File: src/rtl/keysw_io_ctrl.sv
// Memory-mapped KEY/SW input device: per-group 2-flop sync, debounce, sticky ready/overrun.
// Read data is combinational; read/write side effects commit on the clock edge.

module keysw_group #(
  parameter int W               = 4,
  parameter int DEBOUNCE_CYCLES = 500000
) (
  input  logic         clk,
  input  logic         reset,
  input  logic [W-1:0] i_pin,
  input  logic         i_rd_data,
  input  logic         i_clr_ovr,
  output logic [W-1:0] o_deb,
  output logic         o_ready,
  output logic         o_ovr
);
  localparam int            CW    = $clog2(DEBOUNCE_CYCLES);
  localparam logic [CW-1:0] N_MAX = CW'(DEBOUNCE_CYCLES - 1);

  logic [W-1:0]  r_sync1, r_sync2, r_cand, r_deb;
  logic [CW-1:0] r_cnt;
  logic          r_ready, r_ovr;
  logic          w_evt;

  assign w_evt = (r_sync2 == r_cand) && (r_cand != r_deb) && (r_cnt == N_MAX);

  // Synchronise the pins, then adopt a candidate once it has been stable long enough.
  always_ff @(posedge clk or negedge reset) begin
    if (!reset) begin
      r_sync1 <= '0;
      r_sync2 <= '0;
      r_cand  <= '0;
      r_deb   <= '0;
      r_cnt   <= '0;
    end else begin
      r_sync1 <= i_pin;
      r_sync2 <= r_sync1;
      if (r_sync2 != r_cand) begin
        r_cand <= r_sync2;
        r_cnt  <= '0;
      end else if (r_cand != r_deb) begin
        if (r_cnt == N_MAX) begin
          r_deb <= r_cand;
          r_cnt <= '0;
        end else begin
          r_cnt <= r_cnt + CW'(1);
        end
      end else begin
        r_cnt <= '0;
      end
    end
  end

  // Sticky status: an event always raises ready; overrun set beats a same-edge clear.
  always_ff @(posedge clk or negedge reset) begin
    if (!reset) begin
      r_ready <= 1'b0;
      r_ovr   <= 1'b0;
    end else begin
      if (w_evt) begin
        r_ready <= 1'b1;
      end else if (i_rd_data) begin
        r_ready <= 1'b0;
      end else begin
        r_ready <= r_ready;
      end
      if (w_evt && r_ready && !i_rd_data) begin
        r_ovr <= 1'b1;
      end else if (i_clr_ovr) begin
        r_ovr <= 1'b0;
      end else begin
        r_ovr <= r_ovr;
      end
    end
  end

  assign o_deb   = r_deb;
  assign o_ready = r_ready;
  assign o_ovr   = r_ovr;
endmodule

module keysw_io_ctrl #(
  parameter int               DBITS           = 32,
  parameter logic [DBITS-1:0] ADDR_KDATA      = 32'hF0000010,
  parameter logic [DBITS-1:0] ADDR_KCTRL      = 32'hF0000110,
  parameter logic [DBITS-1:0] ADDR_SDATA      = 32'hF0000014,
  parameter logic [DBITS-1:0] ADDR_SCTRL      = 32'hF0000114,
  parameter int               DEBOUNCE_CYCLES = 500000
) (
  input  logic             clk,
  input  logic             reset,
  input  logic [DBITS-1:0] addr,
  input  logic             rdEn,
  input  logic             wrtEn,
  input  logic [DBITS-1:0] dIn,
  output logic [DBITS-1:0] dOut,
  output logic             sel,
  input  logic [3:0]       key,
  input  logic [9:0]       sw
);
  logic       w_hit_kd, w_hit_kc, w_hit_sd, w_hit_sc;
  logic [3:0] w_kdeb;
  logic [9:0] w_sdeb;
  logic       w_krdy, w_kovr, w_srdy, w_sovr;
  logic       w_unused_din;

  assign w_hit_kd     = (addr == ADDR_KDATA);
  assign w_hit_kc     = (addr == ADDR_KCTRL);
  assign w_hit_sd     = (addr == ADDR_SDATA);
  assign w_hit_sc     = (addr == ADDR_SCTRL);
  assign sel          = w_hit_kd | w_hit_kc | w_hit_sd | w_hit_sc;
  assign w_unused_din = ^{dIn[DBITS-1:3], dIn[1:0]};

  // KEY pins are active-low; invert so 1 means pressed.
  keysw_group #(.W(4), .DEBOUNCE_CYCLES(DEBOUNCE_CYCLES)) u_key (
    .clk       (clk),
    .reset     (reset),
    .i_pin     (~key),
    .i_rd_data (rdEn & w_hit_kd),
    .i_clr_ovr (wrtEn & w_hit_kc & ~dIn[2]),
    .o_deb     (w_kdeb),
    .o_ready   (w_krdy),
    .o_ovr     (w_kovr)
  );

  keysw_group #(.W(10), .DEBOUNCE_CYCLES(DEBOUNCE_CYCLES)) u_sw (
    .clk       (clk),
    .reset     (reset),
    .i_pin     (sw),
    .i_rd_data (rdEn & w_hit_sd),
    .i_clr_ovr (wrtEn & w_hit_sc & ~dIn[2]),
    .o_deb     (w_sdeb),
    .o_ready   (w_srdy),
    .o_ovr     (w_sovr)
  );

  // Combinational read mux so the datapath can consume the value in the same cycle.
  always_comb begin
    dOut = '0;
    if (w_hit_kd) begin
      dOut = {{(DBITS-4){1'b0}}, w_kdeb};
    end else if (w_hit_kc) begin
      dOut = {{(DBITS-3){1'b0}}, w_kovr, 1'b0, w_krdy};
    end else if (w_hit_sd) begin
      dOut = {{(DBITS-10){1'b0}}, w_sdeb};
    end else if (w_hit_sc) begin
      dOut = {{(DBITS-3){1'b0}}, w_sovr, 1'b0, w_srdy};
    end else begin
      dOut = '0;
    end
  end
endmodule
File: config.mk
export PLATFORM = asap7
export DESIGN_NAME = keysw_io_ctrl
export DESIGN_NICKNAME = d
export VERILOG_FILES = /design/src/rtl/keysw_io_ctrl.sv
export SDC_FILE = /design/constraint.sdc
export NUM_CORES = 1
export LEC_CHECK = 0
export ABC_AREA = 1
export BUFFER_PORTS_ARGS = -buffer_cell BUFx2_ASAP7_75t_R
export CAP_MARGIN = 10
export CORE_MARGIN = 2.5
export CORE_UTILIZATION = 25
export CORNER = TC
export CTS_CLUSTER_SIZE = 10
export DETAILED_ROUTE_END_ITERATION = 10
export PLACE_DENSITY = 0.49
export SYNTH_ARGS = -nofsm -noshare
export SYNTH_HDL_FRONTEND = slang
export SYNTH_HIERARCHICAL = 1
export SYNTH_MINIMUM_KEEP_SIZE = 0
export SYNTH_SLANG_ARGS = --single-unit
export TNS_END_PERCENT = 100
File: constraint.sdc
# times in ps, capacitances in fF
create_clock -name clk -period 340 [get_ports clk]
set_input_delay 51 -clock clk [delete_from_list [all_inputs] [get_ports clk]]
set_output_delay 51 -clock clk [all_outputs]
set_load 2 [all_outputs]
Word-level counts from Yosys, hierarchy flattened
Index checks and enable logic that the tools add are counted.
{ "totals": {"output_inout_bits": 33, "register_bits": 98, "input_bits": 82} }
{ "classes": {"mux": 18, "add_sub_neg": 2, "bitwise_logic": 13, "n_reduce_logical": 16, "eq_ne": 12} }
{ "ops": {"columns": ["operator", "count"], "rows": [
  ["== test 32 bit, second input constant", 4],
  ["two-way mux 19 bit", 6],
  ["adder 19 x 1 -> 19 bit, second input constant", 2],
  ["== test 19 bit, second input constant", 2],
  ["two-way mux 10 bit", 3],
  ["inequality test 10 bit", 2],
  ["== test 10 bit", 1],
  ["logical AND 1 bit", 8],
  ["two-way mux 1 bit", 8],
  ["inequality test 4 bit", 2],
  ["nonzero test 2 bit", 4],
  ["AND 1 bit", 6],
  ["AND reduction 3 bit", 2],
  ["== test 4 bit", 1],
  ["inverter 4 bit", 1],
  ["two-way mux 3 bit", 1],
  ["inverter 1 bit", 3],
  ["OR 1 bit", 3],
  ["logical NOT 1 bit", 2]
]} }

Logic depth before layout (Yosys ltp)
Gate-level depths: netlist of run 1.
{ "depth": {"word_depth": 6, "depth_mapped": 9, "depth_no_buf": 9} }

Hierarchy
Netlist of run 1, hierarchy kept.
{ "by_module_without_submodules": {"columns": ["mod", "area_each_um2", "cells_each", "instances", "seq_area_each_um2"], "rows": [
  ["keysw_group (u_sw)", 47.385, 287, 1, 23.124],
  ["keysw_group (u_key)", 29.904, 192, 1, 14.026],
  ["keysw_io_ctrl", 11.387, 114, 1, 0.000]
]} }

Worst setup path before layout of run 1
Ideal clock, no wire load.
{ "synth_path": {"path_kind": "flip-flop to flip-flop", "start": "reg u_key.r_cnt[0]", "end": "reg u_key.r_cnt[10]", "t_arrival_ps": 243.2, "required_time_ps": 316.7, "synth_period_minus_slack_ps": 266.6, "setup_ps": 23.3, "stages_incl_launch_ff": 8, "path_slack_ps": 73.4, "path_cell_list": "DFFASRHQNx1 -> NOR2x2 -> NAND2x2 -> NOR2x2 -> NAND3x2 -> NAND2x2 -> BUFx12f -> AOI21x1"} }
{ "synth_between": {"elab_chain_cells": 4, "elab_cells_between_ends": 5, "classes_between": "1 x add/sub; 1 x eq/ne; 3 x mux"} }
{ "synth_rtl": {"columns": ["element", "line_no", "rtl"], "rows": [
  ["start, declared", "21", "logic [CW-1:0] r_cnt;"],
  ["start signal, assigned", "46", "r_cnt <= r_cnt + CW'(1);"],
  ["adder 19 x 1 -> 19 bit or == test 19 bit (tied branches)", "46, 42", null],
  ["two-way mux 19 bit *", "42", "if (r_cnt == N_MAX) begin"],
  ["two-way mux 19 bit *", "41", "end else if (r_cand != r_deb) begin"],
  ["two-way mux 19 bit *", "38", "if (r_sync2 != r_cand) begin"]
]} }
Mark *: on every way between the ends. The rest lies on a longest branch, timed or not.
A chain may end at the register's enable or synchronous reset.

Final worst setup path of run 1
{ "layout_path": {"start": "in addr[9]", "end": "out dOut[2]"} }
{ "layout_between": {"elab_chain_cells": 5, "elab_cells_between_ends": 8, "classes_between": "4 x eq/ne; 4 x mux"} }
{ "layout_rtl": {"columns": ["element", "line_no", "rtl"], "rows": [
  ["start, declared", "92", "input logic [DBITS-1:0] addr,"],
  ["== test 32 bit", "110", "assign w_hit_sc = (addr == ADDR_SCTRL);"],
  ["two-way mux 3 bit", "146", "end else if (w_hit_sc) begin"],
  ["two-way mux 10 bit", "144", "end else if (w_hit_sd) begin"],
  ["two-way mux 10 bit", "142", "end else if (w_hit_kc) begin"],
  ["two-way mux 10 bit *", "140", "if (w_hit_kd) begin"],
  ["end, declared", "96", "output logic [DBITS-1:0] dOut,"]
]} }
Marked as above.

==> results of run 1 <==
==> cells in the mapped netlist, types with 2 or more instances <==
| cell | instances | share of area |
|---|---|---|
| AND2x2_ASAP7_75t_R | 23 | 0.023 |
| AND2x4_ASAP7_75t_R | 3 | 0.0049 |
| AND3x1_ASAP7_75t_R | 14 | 0.014 |
| AND4x2_ASAP7_75t_R | 9 | 0.012 |
| AND5x1_ASAP7_75t_R | 2 | 0.0026 |
| AOI21x1_ASAP7_75t_R | 7 | 0.0092 |
| BUFx12f_ASAP7_75t_R | 3 | 0.0089 |
| BUFx2_ASAP7_75t_R | 22 | 0.018 |
| BUFx6f_ASAP7_75t_R | 2 | 0.0033 |
| DFFASRHQNx1_ASAP7_75t_R | 98 | 0.42 |
| INVx1_ASAP7_75t_R | 98 | 0.048 |
| INVx2_ASAP7_75t_R | 6 | 0.0039 |
| NAND2x1_ASAP7_75t_R | 56 | 0.055 |
| NAND2x2_ASAP7_75t_R | 12 | 0.020 |
| NAND3x1_ASAP7_75t_R | 21 | 0.038 |
| NAND3x2_ASAP7_75t_R | 7 | 0.023 |
| NOR2x1_ASAP7_75t_R | 72 | 0.071 |
| NOR2x2_ASAP7_75t_R | 23 | 0.038 |
| NOR3x1_ASAP7_75t_R | 12 | 0.022 |
| NOR3x2_ASAP7_75t_R | 8 | 0.026 |
| OA21x2_ASAP7_75t_R | 3 | 0.0035 |
| OAI21x1_ASAP7_75t_R | 28 | 0.037 |
| OAI22x1_ASAP7_75t_R | 2 | 0.0033 |
| OR2x2_ASAP7_75t_R | 8 | 0.0079 |
| OR3x1_ASAP7_75t_R | 3 | 0.0030 |
| TIEHIx1_ASAP7_75t_R | 2 | 0.00099 |
| XNOR2x1_ASAP7_75t_R | 5 | 0.0099 |
| XNOR2x2_ASAP7_75t_R | 17 | 0.031 |
| XOR2x2_ASAP7_75t_R | 21 | 0.038 |
==> metrics by stage <==
step / util / hold WS, ps / cells / setup slack [ps] / area, µm²
final: 0.2964 / 12.93 / 931 / 36.70 / 103.8
after global routing: 0.2964 / 6.705 / 931 / 22.81 / 103.8
after CTS: 0.2964 / 8.611 / 931 / 33.06 / 103.8
after detailed placement: 0.2855 / 47.18 / 885 / 33.16 / 99.95
after global placement: 0.2855 / 47.11 / 885 / 33.37 / 99.95
after floorplan: - / 29.84 / 710 / 73.44 / 93.79
==> area by class of cell <==
cell class                 count  share of cell area
clock buffer                  11             0.01152
clock inverter                 5            0.004355
inverter                     105             0.04538
multi-input combinational    358              0.4220
sequential                    98              0.3580
tap                          138             0.03878
tie                          120             0.05058
timing repair buffer          96             0.06940
==> final timing paths <==
kind / endpoint / slack, ps / cells after the start
hold reg to reg: u_key/r_sync2[3]$_DFF_PN0_ / 42 / 1
setup reg to reg: u_key/r_cnt[18]$_DFF_PN0_ / 39 / 6
max in group asynchronous: u_key/o_deb[0]$_DFFE_PN0P_ / 275 / 3
setup / recovery: dOut[2] / 37 / 9
hold / removal: u_sw/r_sync1[2]$_DFF_PN0_ / 13 / 3
min in group asynchronous: u_sw/r_cnt[9]$_DFF_PN0_ / 24 / 3
==> power by group through the flow <==
stage | Sequential, mW | Combinational, mW | Clock, mW
floorplan | 0.243 | 0.0491 | 0
global placement | 0.244 | 0.0659 | 0
detailed placement | 0.244 | 0.0660 | 0
CTS | 0.237 | 0.0723 | 0.197
global route | 0.237 | 0.0770 | 0.209
finish | 0.237 | 0.0720 | 0.191
==> logic make-up after synthesis <==
| kind of cell | after synthesis | synth area share |
|---|---|---|
| buffers and inverters | 134 | 0.08566 |
| xor gates and xnor gates | 43 | 0.07859 |
| and+or+nand+nor | 273 | 0.3596 |
| DFF | 98 | 0.4189 |
| AOI/OAI and AO/OA | 42 | 0.05574 |
| other | 3 | 0.001480 |
==> registers in the layout, summed over array words and instances (netlist names) <==
| name | flops |
|---|---|
| u_sw/r_sync1 | 10 |
| u_key/r_cnt | 19 |
| u_sw/o_ready | 1 |
| u_key/o_ovr | 1 |
| u_sw/r_sync2 | 10 |
| u_key/r_sync2 | 4 |
| u_key/r_sync1 | 4 |
| u_sw/r_cand | 10 |
| u_key/r_cand | 4 |
| u_sw/o_ovr | 1 |
| u_key/o_ready | 1 |
| u_sw/o_deb | 10 |
| u_key/o_deb | 4 |
| u_sw/r_cnt | 19 |
==> layer usage <==
layer | routed length [µm] | track usage | vias up
M4 | 84 | 0.01060 | 60
M2 | 679 | 0.08140 | 2750
M7 | 0 | 0 | -
M3 | 675 | 0.06146 | 133
M6 | 0 | 0 | 0
M5 | 97 | 0.01640 | 0
M1 | - | - | 2031
==> critical path: stages <==
cell and delay, ps:
BUFx2_ASAP7_75t_R 14, NOR2x1_ASAP7_75t_R 23, NAND3x2_ASAP7_75t_R 35, INVx3_ASAP7_75t_R 24
NAND3x2_ASAP7_75t_R 33, NOR2x1_ASAP7_75t_R 19, NOR2x1_ASAP7_75t_R 16, OAI21x1_ASAP7_75t_R 12
BUFx2_ASAP7_75t_R 23
==> qor.txt, run 1 <==
===============================================================================
Global-route wire length before repair ...........................     2.508 mm
Count of boundary I/O pins .......................................          115
Switching fraction of total power ................................       0.3420
Net Switching ....................................................    0.1709 mW
Maximum number of pins on one net before global-route repair .....           59
Final number of setup-violating endpoints ........................            0
RSZ-0062 raised after global routing .............................           no
Root buffer cell ................................................. BUFx4_ASAP7_75t_R
Source of the critical timing path ...............................      addr[9]
Top flip-flop cell by instance count after synthesis ............. DFFASRHQNx1_ASAP7_75t_R
Average footprint of a synthesized cell ..........................   0.1495 µm²
Portion of the post-synthesis area used by sequential elements ...       0.4189
Critical path class ..............................................    in -> out
Data arrival at the endpoint of the critical path ................       252 ps
Die width ........................................................     23.83 µm
TritonCTS Sinks ..................................................           98
Final period utilization .........................................       0.8921
Worst-skew pair later-pin latency ................................        68 ps
CTS resizes ......................................................            0
Reported max-cap violation count .................................            0
Synthesized instance count .......................................          593
DR DRC count .....................................................            0
CP Data Required Time ............................................       289 ps
Number of DRC markers after the initial detailed-route iteration .          159
Status ........................................................... finished, final reports clean
Combined flip-flop and latch cell area ...........................    37.15 µm²
Sequential group share of total power ............................        0.473
Post-layout minimum cycle time ...................................     303.3 ps
Worst clock skew .................................................     5.192 ps
Commonest cells after routing, fill and taps aside ............... 98 x INVx1_ASAP7_75t_R, 98 x DFFASRHQNx1_ASAP7_75t_R, 98 x TIEHIx1_ASAP7_75t_R, 91 x BUFx2_ASAP7_75t_R, 72 x NOR2x1_ASAP7_75t_R
Area of the multi-input gates ....................................    43.80 µm²
Average detailed-routed wire length per instance .................     1.651 µm
Ratio of total power to cell area ................................  4816 nW/µm²
Cell leakage power ...............................................     65.39 nW
CTS hold repair buffers ..........................................           30
Number of buffer cells added on primary ports ....................           61
Clock tree from TritonCTS ........................................         done
Count of standard-cell rows ......................................           69
Initial Utilization ..............................................       0.2533
Max Freq .........................................................     3297 MHz
Die height .......................................................     23.83 µm
Startpoint type of the worst setup path .......................... primary input
Post-DRT Antenna Nets ............................................            0
Fraction of final layout cells sized beyond drive strength 1 .....       0.3190
Endpoints failing hold ...........................................            0
HPWL after detailed placement ....................................     1.218 mm
Library cells used by synthesis ..................................           35
Max IR drop VDD ..................................................   0.001497 V
Beginning of the worst hold path .................................        sw[2]
All-Layer GR Usage ...............................................      0.03449
Maximum fanout count along the critical path .....................            8
Part of the total power dissipated in the clock network ..........        0.383
R2r startpoint ................................................... u_key/r_cnt[0]$_DFF_PN0_
Number of vias after detailed routing ............................        4,974
N_diodes .........................................................            0
Final weighted congestion of routability-driven global placement .       0.5197
Setup crit end kind ..............................................   output pin
Number of nets at the end of the flow ............................          870
Number of CTS-inserted buffers ...................................            9
Setup TNS ........................................................         0 ps
Headroom to the max-slew limit ...................................       0.5938
Fill cell total of the finished layout ...........................        1,680
Vias/cell ........................................................        5.343
Count of TritonRoute iterations in the first routing pass ........            4
Comb pwr share ...................................................        0.144
Hold Crit Class ..................................................    in -> reg
Synth Warn # .....................................................           34
Flops & latches, synth ...........................................           98
Max-slew violation count .........................................            0
Die area .........................................................    568.0 µm²
Cell internal power dissipation ..................................    0.3288 mW
Slew of the pin with the lowest slew margin ......................     130.0 ps
Post-layout power ................................................    0.4998 mW
Share of synthesized registers carrying an async set or reset ....        1.000
H-Tree Depth .....................................................            3
Core box area ....................................................    350.1 µm²
Clk pin slew, worst setup/hold paths .............................        30 ps
Number of buffers inserted by post-CTS setup repair ..............            0
Number of global-route vias before repair ........................        4,854
P&R area growth vs syn ...........................................       17.03%
Maximum count of clock buffers along a single path ...............            2
Final routed wirelength across all metal layers ..................     1.537 mm
Remaining global-route overflow ..................................            0
Mapped cell area .................................................    88.68 µm²
===============================================================================
(Power assumes the default switching activity.)
==> inputs of run 2 (changes only) <==
--- a/config.mk
+++ b/config.mk
@@ -13,7 +13,7 @@
 export CORNER = TC
 export CTS_CLUSTER_SIZE = 10
 export DETAILED_ROUTE_END_ITERATION = 10
-export PLACE_DENSITY = 0.49
+export PLACE_DENSITY = 0.46
 export SYNTH_ARGS = -nofsm -noshare
 export SYNTH_HDL_FRONTEND = slang
 export SYNTH_HIERARCHICAL = 1
==> run 2 against run 1 <==
Net effect:
- final area grew 0.35%
- power is 0.61% higher
- maximum frequency shrank 0.52%
==> qor.txt, run 2 (synthesis results as in run 1) <==
====================================================================================
Status ................................................................ finished, final reports clean   unchanged
M2 layer wirelength in the final routing ..............................       677 µm   was 679 µm
Initial Utilization ...................................................       0.2533   unchanged
Die height ............................................................     23.83 µm   unchanged
Final period utilization ..............................................       0.8967   was 0.8921
Smallest hold slack ...................................................     7.290 ps   was 12.93 ps
Average detailed-routed wire length per instance ......................     1.691 µm   was 1.651 µm
Number of global-route vias before repair .............................        4,852   was 4,854
H-Tree Depth ..........................................................            3   unchanged
Cell internal power dissipation .......................................    0.3261 mW   was 0.3288 mW
Final Core Density ....................................................       0.2975   was 0.2964
Delay-heaviest family, CP ............................................. simple AND/OR/NAND/NOR gates   unchanged
N_diodes ..............................................................            0   unchanged
Slew of the pin with the lowest slew margin ...........................     129.8 ps   was 130.0 ps
Hold Crit Class .......................................................  in -> async   was in -> reg
Core box area .........................................................    350.1 µm²   unchanged
CTS hold repair buffers ...............................................           29   was 30
Count of TritonRoute iterations in the first routing pass .............            2   was 4
Post-DRT Antenna Nets .................................................            0   unchanged
Slowest stage cell on the critical path ............................... NAND3x2_ASAP7_75t_R   unchanged
Final weighted congestion of routability-driven global placement ......       0.5266   was 0.5197
Worst-skew pair later-pin latency .....................................        69 ps   was 68 ps
Net Switching .........................................................    0.1767 mW   was 0.1709 mW
Part of the total power dissipated in the clock network ...............        0.387   was 0.383
Setup crit end kind ...................................................   output pin   unchanged
Sequential group share of total power .................................        0.470   was 0.473
Number of nets at the end of the flow .................................          869   was 870
Reported max-cap violation count ......................................            0   unchanged
Clock tree from TritonCTS .............................................         done   unchanged
Count of buffering cells on the critical path with inverters included .            2   was 3
HPWL after detailed placement .........................................     1.234 mm   was 1.218 mm
Maximum count of clock buffers along a single path ....................            2   unchanged
Comb pwr share ........................................................        0.143   was 0.144
Number of buffer cells added on primary ports .........................           61   unchanged
M4 routed wirelength ..................................................        88 µm   was 84 µm
Count of standard-cell rows ...........................................           69   unchanged
Final number of setup-violating endpoints .............................            0   unchanged
Number of buffers inserted by post-CTS setup repair ...................            0   unchanged
CP Data Required Time .................................................       289 ps   about the same
Critical path, cell by cell ........................................... BUFx2 > NOR2x2 > AND2x4 > NAND2x2 > NOR2x2 > NAND3x2 > NOR2x1 > NOR2x1 > OAI21x1 > BUFx2   was BUFx2 > NOR2x1 > NAND3x2 > INVx3 > NAND3x2 > NOR2x1 > NOR2x1 > OAI21x1 > BUFx2
M3 WL post-DR .........................................................       723 µm   was 675 µm
Endpoints failing hold ................................................            0   unchanged
Max-slew violation count ..............................................            0   unchanged
Commonest cells after routing, fill and taps aside .................... 98 x INVx1_ASAP7_75t_R, 98 x DFFASRHQNx1_ASAP7_75t_R, 98 x TIEHIx1_ASAP7_75t_R, 89 x BUFx2_ASAP7_75t_R, 72 x NOR2x1_ASAP7_75t_R   was 98 x INVx1_ASAP7_75t_R, 98 x DFFASRHQNx1_ASAP7_75t_R, 98 x TIEHIx1_ASAP7_75t_R, 91 x BUFx2_ASAP7_75t_R, 72 x NOR2x1_ASAP7_75t_R
RSZ-0062 raised after global routing ..................................           no   unchanged
Fraction of final layout cells sized beyond drive strength 1 ..........       0.3182   was 0.3190
Global-route wire length before repair ................................     2.509 mm   was 2.508 mm
DR DRC count ..........................................................            0   unchanged
TritonCTS Sinks .......................................................           98   unchanged
Max Freq ..............................................................     3280 MHz   was 3297 MHz
Die area ..............................................................    568.0 µm²   unchanged
Cell leakage power ....................................................     65.34 nW   was 65.39 nW
Count of boundary I/O pins ............................................          115   unchanged
Maximum fanout count along the critical path ..........................           11   was 8
Startpoint type of the worst setup path ............................... primary input   unchanged
Worst clock skew ......................................................     5.667 ps   was 5.192 ps
Number of DRC markers after the initial detailed-route iteration ......           81   was 159
Top flop regs ......................................................... u_key/r_cnt: 19 flops, u_sw/r_cnt: 19 flops   unchanged
Data arrival at the endpoint of the critical path .....................       254 ps   was 252 ps
Vias/cell .............................................................        5.430   was 5.343
Max IR drop VDD .......................................................   0.002467 V   was 0.001497 V
Post-layout minimum cycle time ........................................     304.9 ps   was 303.3 ps
Die width .............................................................     23.83 µm   unchanged
Number of CTS-inserted buffers ........................................            9   unchanged
Remaining global-route overflow .......................................            0   unchanged
Clk pin slew, worst setup/hold paths ..................................        31 ps   was 30 ps
Ratio of total power to cell area .....................................  4829 nW/µm²   was 4816 nW/µm²
Switching fraction of total power .....................................       0.3514   was 0.3420
Critical path class ...................................................    in -> out   unchanged
Number of vias after detailed routing .................................        5,050   was 4,974
Root buffer cell ...................................................... BUFx4_ASAP7_75t_R   unchanged
Fill cell total of the finished layout ................................        1,693   was 1,680
Setup TNS .............................................................         0 ps   unchanged
Headroom to the max-slew limit ........................................       0.5945   was 0.5938
All-Layer GR Usage ....................................................      0.03454   was 0.03449
Maximum cell stage delay along the critical path ......................        37 ps   was 35 ps
CTS resizes ...........................................................            0   unchanged
P&R area growth vs syn ................................................       17.44%   was 17.03%
Final routed wirelength across all metal layers .......................     1.573 mm   was 1.537 mm
Maximum number of pins on one net before global-route repair ..........           48   was 59
====================================================================================
[run 2: area by class of cell]
class	count	area [µm²]	share of cell area
clock inverters	6	0.9914	0.009520
multi-input cells	358	43.80	0.4206
clock buffers	10	1.094	0.01050
tie cells	120	5.249	0.05040
well taps	138	4.024	0.03864
flip-flops and latches	98	37.15	0.3567
repair buffers	95	7.130	0.06846
inverters	105	4.709	0.04522
[run 2: power groups by stage]
stage	clock (mW)	sequential (mW)	combinational [mW]
global placement	0	0.244	0.0660
CTS	0.203	0.237	0.0721
detailed placement	0	0.245	0.0663
global route	0.212	0.237	0.0768
finish	0.194	0.237	0.0719
floorplan	0	0.243	0.0491
[run 2: per-layer routing]
layer,up-vias,global-route usage,part of all wire
M3,145,0.06438,0.46
M4,54,0.01176,0.056
M7,-,0,0
M1,2027,-,-
M5,0,0.01358,0.053
M6,0,0,0
M2,2824,0.07962,0.43
[run 2: worst paths after layout]
kind	from	endpoint	slack (ps)	depth (start not counted)
setup / recovery	addr[26]	dOut[0]	35	10
hold / removal	reset	u_sw/r_sync1[7]$_DFF_PN0_	7	2
setup reg to reg	u_sw/r_cand[4]$_DFFE_PN0P_	u_sw/r_cnt[13]$_DFF_PN0_	45	8
hold reg to reg	u_sw/r_sync1[4]$_DFF_PN0_	u_sw/r_sync2[4]$_DFF_PN0_	43	1
max in group asynchronous	reset	u_sw/r_sync1[2]$_DFF_PN0_	232	3
min in group clk	key[2]	u_key/r_sync1[2]$_DFF_PN0_	12	4
[run 2: stage by stage]
step | instance area, µm² | instances | total power [mW] | setup WS (ps)
after global routing | 104.1 | 930 | 0.5264 | 22.13
after detailed placement | 99.95 | 885 | 0.3108 | 33.02
final | 104.1 | 930 | 0.5029 | 35.12
after global placement | 99.95 | 885 | 0.3105 | 31.99
after CTS | 104.1 | 930 | 0.5117 | 32.74
after floorplan | 93.79 | 710 | 0.2921 | 73.44
